<file path="src/rtl/pc_unit_pkg.sv">
// Shared types and constants for the program-counter generator.
package pc_unit_pkg;

    localparam int X_LENGTH = 32;
    localparam int INST_BYTES = 4;
    localparam logic [X_LENGTH-1:0] RESET_VECTOR = 32'h0000_0000;
    localparam logic [X_LENGTH-1:0] MISALIGN_VECTOR = 32'h0000_001C;

    typedef enum logic [2:0] {
        PC_SEL_SEQ,
        PC_SEL_HOLD,
        PC_SEL_REDIRECT,
        PC_SEL_TRAP,
        PC_SEL_MISALIGN
    } pc_sel_t;

endpackage

</file>
<file path="src/rtl/pc_next_sel.sv">
// Combinational priority encoder choosing the source of the next PC:
// trap, then redirect (aligned or misaligned), then stall, then sequential.
module pc_next_sel
    import pc_unit_pkg::*;
(
    input  logic       trap_valid,
    input  logic       redirect_valid,
    input  logic [1:0] redirect_lsb,
    input  logic       stall,
    output pc_sel_t    sel
);

    always_comb begin
        sel = PC_SEL_SEQ;
        if (trap_valid) begin
            sel = PC_SEL_TRAP;
        end else if (redirect_valid) begin
            sel = (redirect_lsb == 2'b00) ? PC_SEL_REDIRECT : PC_SEL_MISALIGN;
        end else if (stall) begin
            sel = PC_SEL_HOLD;
        end
    end

endmodule

</file>
<file path="src/rtl/pc_unit.sv">
// Program-counter generator feeding the fetch stage, tracking which PC the
// one-cycle-latency ROM output belongs to and whether it is on the correct path.
module pc_unit #(
    parameter int                   X_LENGTH        = pc_unit_pkg::X_LENGTH,
    parameter logic [X_LENGTH-1:0]  RESET_VECTOR    = pc_unit_pkg::RESET_VECTOR,
    parameter logic [X_LENGTH-1:0]  MISALIGN_VECTOR = pc_unit_pkg::MISALIGN_VECTOR
) (
    input  logic                clk,
    input  logic                rst_n,
    output logic [X_LENGTH-1:0] pc,
    input  logic                stall,
    input  logic                redirect_valid,
    input  logic [X_LENGTH-1:0] redirect_target,
    input  logic                trap_valid,
    input  logic [X_LENGTH-1:0] trap_vector,
    output logic [X_LENGTH-1:0] inst_pc,
    output logic                inst_valid,
    output logic                misaligned,
    output logic [X_LENGTH-1:0] misaligned_addr,
    output logic [31:0]         fetch_count
);

    import pc_unit_pkg::*;

    localparam logic [X_LENGTH-1:0] STEP       = X_LENGTH'(INST_BYTES);
    localparam logic [X_LENGTH-1:0] ALIGN_MASK = ~(X_LENGTH'(INST_BYTES - 1));

    pc_sel_t sel;

    logic [X_LENGTH-1:0] pc_q, pc_d;
    logic [X_LENGTH-1:0] inst_pc_q, inst_pc_d;
    logic                inst_valid_q, inst_valid_d;
    logic                misaligned_q, misaligned_d;
    logic [X_LENGTH-1:0] misaligned_addr_q, misaligned_addr_d;
    logic [31:0]         fetch_count_q, fetch_count_d;

    pc_next_sel u_sel (
        .trap_valid     (trap_valid),
        .redirect_valid (redirect_valid),
        .redirect_lsb   (redirect_target[1:0]),
        .stall          (stall),
        .sel            (sel)
    );

    always_comb begin
        pc_d              = pc_q + STEP;
        misaligned_d      = 1'b0;
        misaligned_addr_d = misaligned_addr_q;
        case (sel)
            PC_SEL_TRAP:     pc_d = trap_vector & ALIGN_MASK;
            PC_SEL_REDIRECT: pc_d = redirect_target;
            PC_SEL_MISALIGN: begin
                pc_d              = MISALIGN_VECTOR;
                misaligned_d      = 1'b1;
                misaligned_addr_d = redirect_target;
            end
            PC_SEL_HOLD:     pc_d = pc_q;
            default:         pc_d = pc_q + STEP;
        endcase

        // ROM reads every cycle, so the next output always belongs to the current pc.
        inst_pc_d = pc_q;
        // A stall re-presents the same instruction; a redirect/trap kills the one in flight.
        inst_valid_d = (sel == PC_SEL_HOLD) ? inst_valid_q : ~(trap_valid | redirect_valid);

        fetch_count_d = fetch_count_q;
        if (inst_valid_q && !stall && !trap_valid && !redirect_valid) begin
            fetch_count_d = fetch_count_q + 32'd1;
        end
    end

    always_ff @(posedge clk or negedge rst_n) begin
        if (!rst_n) begin
            pc_q              <= RESET_VECTOR;
            inst_pc_q         <= '0;
            inst_valid_q      <= 1'b0;
            misaligned_q      <= 1'b0;
            misaligned_addr_q <= '0;
            fetch_count_q     <= '0;
        end else begin
            pc_q              <= pc_d;
            inst_pc_q         <= inst_pc_d;
            inst_valid_q      <= inst_valid_d;
            misaligned_q      <= misaligned_d;
            misaligned_addr_q <= misaligned_addr_d;
            fetch_count_q     <= fetch_count_d;
        end
    end

    assign pc              = pc_q;
    assign inst_pc         = inst_pc_q;
    assign inst_valid      = inst_valid_q;
    assign misaligned      = misaligned_q;
    assign misaligned_addr = misaligned_addr_q;
    assign fetch_count     = fetch_count_q;

endmodule

</file>
<file path="config.mk">
export PLATFORM = ihp-sg13g2
export DESIGN_NAME = pc_unit
export DESIGN_NICKNAME = d
export VERILOG_FILES = /design/src/rtl/pc_unit_pkg.sv /design/src/rtl/pc_next_sel.sv /design/src/rtl/pc_unit.sv
export SDC_FILE = /design/constraint.sdc
export NUM_CORES = 1
export LEC_CHECK = 0
export BUFFER_PORTS_ARGS = -buffer_cell sg13g2_buf_2
export CAP_MARGIN = 40
export CORE_MARGIN = 30
export CORE_UTILIZATION = 40
export DETAILED_ROUTE_END_ITERATION = 7
export PLACE_DENSITY = 0.67
export SYNTH_ARGS = -nofsm -noshare
export SYNTH_HDL_FRONTEND = slang
export SYNTH_HIERARCHICAL = 1
export SYNTH_SLANG_ARGS = --single-unit
</file>
<file path="constraint.sdc">
create_clock -name clk -period 1.3 [get_ports clk]
set_input_delay 0.195 -clock clk [delete_from_list [all_inputs] [get_ports clk]]
set_output_delay 0.195 -clock clk [all_outputs]
set_load 0.05 [all_outputs]
</file>
==> results of run 1 <==
-- synth_stat cells, types with 4 or more instances --
| cell | n | area (um^2) |
|---|---|---|
| dfrbpq_1 | 130 | 6369 |
| buf_1 | 25 | 181.4 |
| nand3_1 | 28 | 254.0 |
| xor2_1 | 12 | 174.2 |
| or2_1 | 11 | 99.79 |
| a221oi_1 | 13 | 188.7 |
| and4_1 | 5 | 72.58 |
| mux2_1 | 34 | 616.9 |
| nor2_1 | 34 | 246.8 |
| xnor2_1 | 24 | 348.4 |
| buf_2 | 7 | 63.50 |
| a21o_1 | 8 | 101.6 |
| nand2_1 | 34 | 246.8 |
| and3_1 | 5 | 63.50 |
| inv_1 | 28 | 152.4 |
| a22oi_1 | 34 | 368.9 |
| and2_1 | 10 | 90.72 |
| nor2b_1 | 7 | 63.50 |
| nor3_1 | 13 | 117.9 |
| a21oi_1 | 30 | 272.2 |
| nand4_1 | 15 | 163.3 |
| o21ai_1 | 48 | 435.5 |
| nand2b_1 | 22 | 199.6 |
| buf_8 | 4 | 94.35 |
-- sequential cells by signal, summed over array words and instances, names as in the netlist --
name / cells
pc: 32
misaligned_addr: 32
misaligned: 1
fetch_count: 32
inst_valid: 1
inst_pc: 32
-- kinds of logic after synthesis --
group / Yosys count
compound gates: 133
xor+xnor: 36
buf+inv: 66
flops: 130
mux: 34
simple gates: 193
-- what timing repair did --
item,CTS,global route
setup buffers,2,8
resized for setup,0,4
pin swaps,0,4
setup endpoints to repair,1,12
-- layer usage --
layer | GRT usage [%] | part of all wire (%) | up-vias
Metal1 | - | - | 2970
Metal2 | 18.01 | 51 | 2581
Metal3 | 12.77 | 46 | 133
Metal4 | 0.1363 | 3.1 | 4
Metal5 | 0 | 0.023 | -
-- cell type report --
cell class              count  area share [%]
flip-flops and latches    130           40.71
multi-input cells         396           27.20
repair buffers            368           21.07
clock buffers              59           9.987
inverters                  28          0.9654
clock inverters             2         0.06896
-- report_power, final --
group	switching (mW)	internal (mW)
combinational	2.03	0.914
sequential	0.239	6.33
clock	1.49	3.73
-- final timing paths --
kind                       slack (ps)  cells past startpoint                               to
max                                 9                      7               pc[30]$_DFFE_PN0N_
max in group asynchronous         680                      3             inst_pc[2]$_DFF_PN0_
min                                30                      2  misaligned_addr[23]$_DFFE_PN0P_
max reg2reg                         9                      7               pc[30]$_DFFE_PN0N_
min reg2reg                       230                      0             inst_pc[4]$_DFF_PN0_
min in group asynchronous         250                      2  misaligned_addr[22]$_DFFE_PN0P_
-- stage by stage --
step / setup slack (ps) / util, % / hold slack [ps] / TNS, ps
after floorplan: -63.90 / - / 292.0 / -118.9
after global placement: -92.21 / 50.87 / 226.8 / -3080
after detailed placement: -128.9 / 50.87 / 227.5 / -4602
after CTS: 22.07 / 56.66 / 9.751 / 0
after global routing: -86.13 / 56.99 / 4.748 / -132.3
final: 9.063 / 56.99 / 28.87 / 0
==> results.cfg, run 1 <==
[status]
status = complete, but fails checks
violations = fanout limit

[grt]
grt_pass1_wl_um = 43260
grt_pass1_vias = 5804
grt_max_degree = 17
globalRouteOverflowTotal = 0
antenna_found_initial = 0
track_usage_pct = 7.602

[floorplanning]
die_y_um = 227.0
start_util_pct = 40.25
nWellTaps = 0
die_area_um2 = 51510
die_width_um = 227.0
core-area_um2 = 27700
ioPinCount = 199
rows = 44

[final_layout]
area_growth_pct = 41.59
final_cell_mix = buf_2 (221), buf_1 (137), dfrbpq_1 (98), o21ai_1 (48), buf_8 (45)
nets = 1042
fin_area_um2 = 15790
fillers = 1500
fin_cells = 983
drive_above_1_share_pct = 33.77
multi_input_area_um2 = 4295
seqCellArea_um2 = 6427
antenna_cells = 0
final_common_cell = buf_2

[synthesis]
synth_area_per_cell_um2 = 18.83
synth_compound_area_share_pct = 12.26
synth-seq-cells = 130
synthMuxAreaShare_pct = 5.534
syn_inst = 592
mappedNetlistNets = 661
ys_warn_count = 4
ys.flop_type = dfrbpq_1
synth_xor_xnor_area_share_pct = 4.687
synth_comb_area_leader = simple AND/OR/NAND/NOR gates
ys_types = 29
synth_area_um2 = 11150
yosys.area_share.simple_pct = 15.72
seq_area_frac_synth_pct = 57.13

[setup_path]
crit_buf_inv = 2
critical-path-top-delay-family = simple AND/OR/NAND/NOR gates
timing.rr.start = pc[5]$_DFFE_PN0N_
crit_slowest_cell = dfrbpq_2
cp-end-kind = register
cp_common_cell = buf_2
path_cells = nand3_1, nor4_2, buf_2, nand4_1, buf_2, xor2_1, a221oi_1
crit_fanout = 4
slowest_delay_ps = 180
cp-startpoint = pc[5]$_DFFE_PN0N_
crit_type = register to register
cp-start-kind = register
worst_ep_arrival_time_ps = 1510
required_ps = 1520

[routing]
initialDrtViolationCount = 308
wl_metal2_um = 15270
drt_wl_total_um = 30210
route.metal3.wl_um = 14000
ant_nets = 0
drt_first_pass_iters = 7
viasPerCell = 5.786
vias = 5688
wl_metal4_um = 933
drc = 0
wire_per_inst_um = 30.74

[sta]
worstMarginPinSlew_ps = 422.2
drv_fanout = 1
setup_viol = 0
fmax_mhz = 774.6
fin_crit_sh_pct = 99.30
hold_viol = 0
rsz0062_at_grt = true
finalClockSkew_ps = 7.781
period_minus_slack_ps = 1291
maxSlewViolCount = 0
slew_headroom_pct = 83.16

[hold_path]
min-delay-start = redirect_target[23]
hold_class = input port to register

[pwr]
p_leak_nw = 864.4
p_total_mw = 14.73
peakVddDrop_mv = 10.78
powerDensity_nw_per_um2 = 933.2

[clock_network]
clock_latency_ps = 370
cts_buffers = 49
htree_levels = 5
clock_sink_count = 130
cts_hold_buffers = 0
cts_tree = done
cts.path.max_buffers = 3
clk_pin_slew_ps = 30
root_buffer = buf_8

[placement]
dp_hpwl_um = 24560
place_area_um2 = 14090
dp_cells = 912
io_buffers = 196
gp_congestion = 0.5787

[job]
cap_violations = 0
Power figures use the tool's default switching activity.
==> inputs of run 2 (changes only) <==
--- a/config.mk
+++ b/config.mk
@@ -5,12 +5,13 @@
 export SDC_FILE = /design/constraint.sdc
 export NUM_CORES = 1
 export LEC_CHECK = 0
+export ABC_AREA = 1
 export BUFFER_PORTS_ARGS = -buffer_cell sg13g2_buf_2
 export CAP_MARGIN = 40
 export CORE_MARGIN = 30
 export CORE_UTILIZATION = 40
 export DETAILED_ROUTE_END_ITERATION = 7
-export PLACE_DENSITY = 0.67
+export PLACE_DENSITY = 0.68
 export SYNTH_ARGS = -nofsm -noshare
 export SYNTH_HDL_FRONTEND = slang
 export SYNTH_HIERARCHICAL = 1
==> results.cfg, run 2 <==
[routing]
viasPerCell = 5.581
vias = 5453
initialDrtViolationCount = 325
drt_first_pass_iters = 4
wire_per_inst_um = 30.66
drt_wl_total_um = 29960
drc = 0
ant_nets = 0

[pwr]
swShare_pct = 26.00
internal_power_mw = 10.94
p_switching_mw = 3.845
pwr-share-clk_pct = 35.0
seqPwrFrac_pct = 44.5
powerDensity_nw_per_um2 = 942.7
p_leak_nw = 741.3
pwr-share-comb_pct = 20.5
peakVddDrop_mv = 12.77

[hold_path]
hold_class = input port to register
holdPathStages = 3
min-delay-start = redirect_target[1]
hold_end = pc[1]$_DFFE_PN0P_

[final_layout]
nets = 1041
area_growth_pct = 52.06
drive_above_1_share_pct = 37.46
fin_util_pct = 61.63
final_common_cell = buf_2
final_cell_mix = buf_2 (223), buf_1 (162), dfrbpq_1 (119), inv_1 (70), buf_8 (56)
antenna_cells = 0

[setup_path]
r2r_end = pc[29]$_DFFE_PN0N_
worst_ep_arrival_time_ps = 2470
required_ps = 1540
reg2reg_depth = 16
timing.rr.start = pc[3]$_DFFE_PN0N_
rrSetupSlack_ps = -930
cp-start-kind = register
cp-end-kind = register
crit_fanout = 4
crit_type = register to register

[grt]
grt_use_metal2_pct = 20.00
grt_pass1_vias = 6037
grt_max_degree = 17
grt-busiest-layer = Metal2
grt_pass1_wl_um = 44690
use_metal3_pct = 13.53
globalRouteOverflowTotal = 0
antenna_found_initial = 0
use_metal4_pct = 0
track_usage_pct = 8.221

[synthesis]
ys_warn_count = 4
mappedNetlistNets = 597
synth-seq-cells = 130
ys.flop_type = dfrbpq_1
yosys-top-cells-count = dfrbpq_1 (130), inv_1 (74), nand2_1 (51)
seq_area_frac_synth_pct = 61.74
synthTopCellsByArea = dfrbpq_1 (62%), mux2_1 (5.3%), inv_1 (3.9%)
syn_inst = 528
synth_area_per_cell_um2 = 19.54
yosysTopAreaCell = dfrbpq_1
ys_types = 29
synth_top_cell_area_share_pct = 61.74
synthMostInstantiatedCell = dfrbpq_1
synth_area_um2 = 10320

[sta]
worstMarginPinSlew_ps = 229.9
drv_fanout = 1
hold_viol = 0
maxSlewViolCount = 0
period_minus_slack_ps = 2234
slew_headroom_pct = 90.83
fin_ws_ps = -933.5
fmax_mhz = 447.7
finalClockSkew_ps = 12.10
holdWs_ps = 24.76
fin_crit_sh_pct = 171.8
setup_viol = 41
rsz0062_at_grt = true

[floorplanning]
ioPinCount = 199
die_width_um = 220.6
start_util_pct = 40.53
die_y_um = 220.6
die_area_um2 = 48660
rows = 42
core-area_um2 = 25450
nWellTaps = 0

[clock_network]
cts_buffers = 49
clock_latency_ps = 370
clock_sink_count = 130
cts.path.max_buffers = 3
root_buffer = buf_8
cts_tree = done
htree_levels = 5
clk_pin_slew_ps = 20

[status]
status = complete, but fails checks
violations = fanout limit, setup timing

[placement]
io_buffers = 196
dp_hpwl_um = 23720
gp_congestion = 0.5874
post-place-ws_ps = -1069

[job]
cap_violations = 0
[run 2: cell count changes in the layout (fill, tap and decap cells not counted), sizes merged, moves of 11 or more]
cell    delta
a21oi     -17
nand3     +13
buf       +35
nand2     +22
nand2b    -16
o21ai     -36
inv       +46
a221oi    +12
or2       -11
[run 2: worst max-delay path: stages (launching register included)]
cell      delay (ps)
dfrbpq_2         180
nand3_1          130
nor3_2           110
nand4_1          120
buf_2            110
nor3_2            90
nand4_1          180
nor3_2           120
nand4_1          190
nor3_2           150
nand4_1          100
buf_2            110
nor3_2           120
nand3_1          160
nand2b_2          60
nand3_1          100
a21oi_2           80
[run 2: cells by family after synthesis]
logic type,Yosys count,synth area share [%]
muxes,30,5.277
AOI/OAI and AO/OA,83,9.311
xor gates and xnor gates,30,4.221
and+or+nand+nor,163,14.05
DFF,130,61.74
buffers and inverters,92,5.400
[run 2: layer usage]
| metal | vias up | wire length (um) |
|---|---|---|
| Metal1 | 2819 | - |
| Metal2 | 2546 | 15960 |
| Metal3 | 88 | 13480 |
| Metal5 | - | 0 |
| Metal4 | 0 | 523 |
[run 2: repair_timing]
item,in CTS,in global routing
setup buffers,97,26
gates resized for setup,25,20
hold endpoints to repair,3,0
gates cloned,0,0
endpoints found under the setup margin,40,47
pin swaps,22,17
hold buffers,3,0
[run 2: metrics by stage]
step	power [mW]	instance area [um^2]	instances	TNS, ps
detailed placement	9.621	13640	882	-25880
finish	14.79	15690	977	-22350
global placement	9.553	13640	882	-22410
global route	15.29	15690	977	-29310
CTS	14.90	15790	1005	-23230
floorplan	8.375	10390	528	-25270
[run 2: power by group through the flow]
stage | clock network (mW) | registers, mW | logic (mW)
after floorplan | 0 | 7.81 | 0.560
after global placement | 0 | 6.59 | 2.97
after detailed placement | 0 | 6.61 | 3.01
after CTS | 5.22 | 6.58 | 3.09
after global routing | 5.42 | 6.64 | 3.23
final | 5.17 | 6.58 | 3.03
[run 2: layout make-up]
type | instances | area, um^2
Clock buffer | 54 | 1540
Clock inverter | 2 | 10.89
Fill cell | 1283 | 9765
Inverter | 74 | 413.7
Multi-Input combinational cell | 306 | 3507
Sequential cell | 130 | 6389
Timing Repair Buffer | 411 | 3827
[run 2: how the worst max path moves through the flow]
stage | from | end | slack, ps | depth (start not counted)
floorplan | inst_valid$_DFFE_PN0N_ | fetch_count[26]$_DFFE_PN0P_ | -1200 | 22
global placement | trap_valid | fetch_count[26]$_DFFE_PN0P_ | -1000 | 23
detailed placement | trap_valid | fetch_count[26]$_DFFE_PN0P_ | -1070 | 23
CTS | inst_valid$_DFFE_PN0N_ | fetch_count[26]$_DFFE_PN0P_ | -840 | 23
global route | pc[3]$_DFFE_PN0N_ | pc[29]$_DFFE_PN0N_ | -1140 | 16
finish | pc[3]$_DFFE_PN0N_ | pc[29]$_DFFE_PN0N_ | -930 | 16
==> inputs of run 3 (changes only) <==
--- a/config.mk
+++ b/config.mk
@@ -11,7 +11,7 @@
 export CORE_MARGIN = 30
 export CORE_UTILIZATION = 40
 export DETAILED_ROUTE_END_ITERATION = 7
-export PLACE_DENSITY = 0.68
+export PLACE_DENSITY = 0.66
 export SYNTH_ARGS = -nofsm -noshare
 export SYNTH_HDL_FRONTEND = slang
 export SYNTH_HIERARCHICAL = 1
==> constraint.sdc (replaced) <==
create_clock -name clk -period 2.74 [get_ports clk]
set_input_delay 0.411 -clock clk [delete_from_list [all_inputs] [get_ports clk]]
set_output_delay 0.411 -clock clk [all_outputs]
set_load 0.05 [all_outputs]
==> results.cfg, run 3 (synthesis gave the netlist of run 2 again) <==
[sta]
holdWs_ps = 216.7
fin_crit_sh_pct = 89.67
worstMarginPinSlew_ps = 457.1
setup_viol = 0
hold_viol = 0
slew_headroom_pct = 81.77
rsz0062_at_grt = false
period_minus_slack_ps = 2457
fmax_mhz = 407.0
fin_setup_tns_ps = 0
drv_fanout = 1
maxSlewViolCount = 0
finalClockSkew_ps = 4.839

[clock_network]
htree_levels = 5
root_buffer = buf_8
clock_latency_ps = 370
cts.path.max_buffers = 3
clk_pin_slew_ps = 20
cts_buffers = 49
cts_tree = done
clock_sink_count = 130

[grt]
globalRouteOverflowTotal = 0
grt_pass1_vias = 5207
grt_max_degree = 17
grt_pass1_wl_um = 39120
antenna_found_initial = 0
track_usage_pct = 7.310

[job]
cap_violations = 0

[final_layout]
final_common_cell = buf_2
area_growth_pct = 35.84
fin_area_um2 = 14010
fin_util_pct = 55.06
final_cell_mix = buf_2 (202), dfrbpq_1 (130), inv_1 (76), buf_1 (65), nand2_1 (50)
nets = 898
antenna_cells = 0
drive_above_1_share_pct = 33.41

[setup_path]
required_ps = 2980
worst_ep_arrival_time_ps = 2700
rrSetupSlack_ps = 280
crit_fanout = 6
crit_type = register to register
cp-end-kind = register
cp-start-kind = register

[pwr]
powerDensity_nw_per_um2 = 488.7
peakVddDrop_mv = 27.65
p_leak_nw = 819.4

[floorplanning]
die_width_um = 220.6
nWellTaps = 0
core-area_um2 = 25450
die_area_um2 = 48660
rows = 42
ioPinCount = 199
die_y_um = 220.6
start_util_pct = 40.53

[routing]
vias = 4897
drt_first_pass_iters = 6
drc = 0
ant_nets = 0
wire_per_inst_um = 32.62
viasPerCell = 5.907
initialDrtViolationCount = 278
drt_wl_total_um = 27040

[placement]
dp_hpwl_um = 21880
io_buffers = 196
place_area_um2 = 12410
gp_congestion = 0.5893

[status]
status = complete, but fails checks
violations = fanout limit

[hold_path]
hold_class = register to register
[run 3: cell count changes in the layout (fill, tap and decap cells not counted), sizes merged]
cell / previous run / this run
buf: 462 / 317
dlygate4sd3: 3 / 0
[run 3: final timing paths]
check	from	to	cells past startpoint
worst min-delay path	pc[5]$_DFFE_PN0N_	inst_pc[5]$_DFF_PN0_	0
max in group asynchronous	rst_n	pc[26]$_DFFE_PN0N_	4
worst max-delay path	pc[2]$_DFFE_PN0N_	pc[31]$_DFFE_PN0N_	18
min in group asynchronous	rst_n	pc[29]$_DFFE_PN0N_	2
worst max register to register	pc[2]$_DFFE_PN0N_	pc[31]$_DFFE_PN0N_	18
worst min register to register	pc[5]$_DFFE_PN0N_	inst_pc[5]$_DFF_PN0_	0
[run 3: critical path, cell delays in order (launching register included)]
cell and delay, ps:
dfrbpq_1 180, nand3_1 90, buf_4 100, nor3_2 90
nand4_1 160, nor3_2 190, nand4_1 150, buf_2 110
nor3_2 110, nand4_1 130, buf_2 110, nor3_2 130
nand4_1 120, buf_2 120, nor3_2 160, nand3_1 170
nand2b_2 50, nand3_1 90, a21oi_2 70
[run 3: layout make-up]
cell class / instances / area (um^2)
Timing Repair Buffer: 268 / 2319
Multi-Input combinational cell: 306 / 3409
Fill cell: 1374 / 11440
Inverter: 74 / 402.8
Clock inverter: 2 / 10.89
Sequential cell: 130 / 6369
Clock buffer: 49 / 1504
[run 3: timing repair]
item	4_1_cts	5_1_grt
hold buffers	0	0
endpoints found under the setup margin	2	8
setup buffers	2	8
pin swaps	2	4
resized for setup	0	2
[run 3: per-layer routing]
layer | global-route usage, % | wire length [um]
Metal3 | 12.58 | 12710
Metal2 | 17.09 | 13740
Metal5 | 0 | 0
Metal4 | 0 | 594
[run 3: power breakdown]
group	switching [mW]	internal, mW	total [mW]
combinational	0.928	0.373	1.30
sequential	0.142	2.99	3.13
clock	0.686	1.73	2.42
[run 3: through the flow]
| step | total power, mW | std cells | setup slack [ps] |
|---|---|---|---|
| final | 6.849 | 829 | 283.1 |
| after global routing | 7.077 | 829 | 35.53 |
| after CTS | 6.891 | 821 | 45.12 |
| after detailed placement | 4.461 | 768 | -105.2 |
| after global placement | 4.436 | 768 | -46.42 |
| after floorplan | 3.959 | 528 | 17.62 |
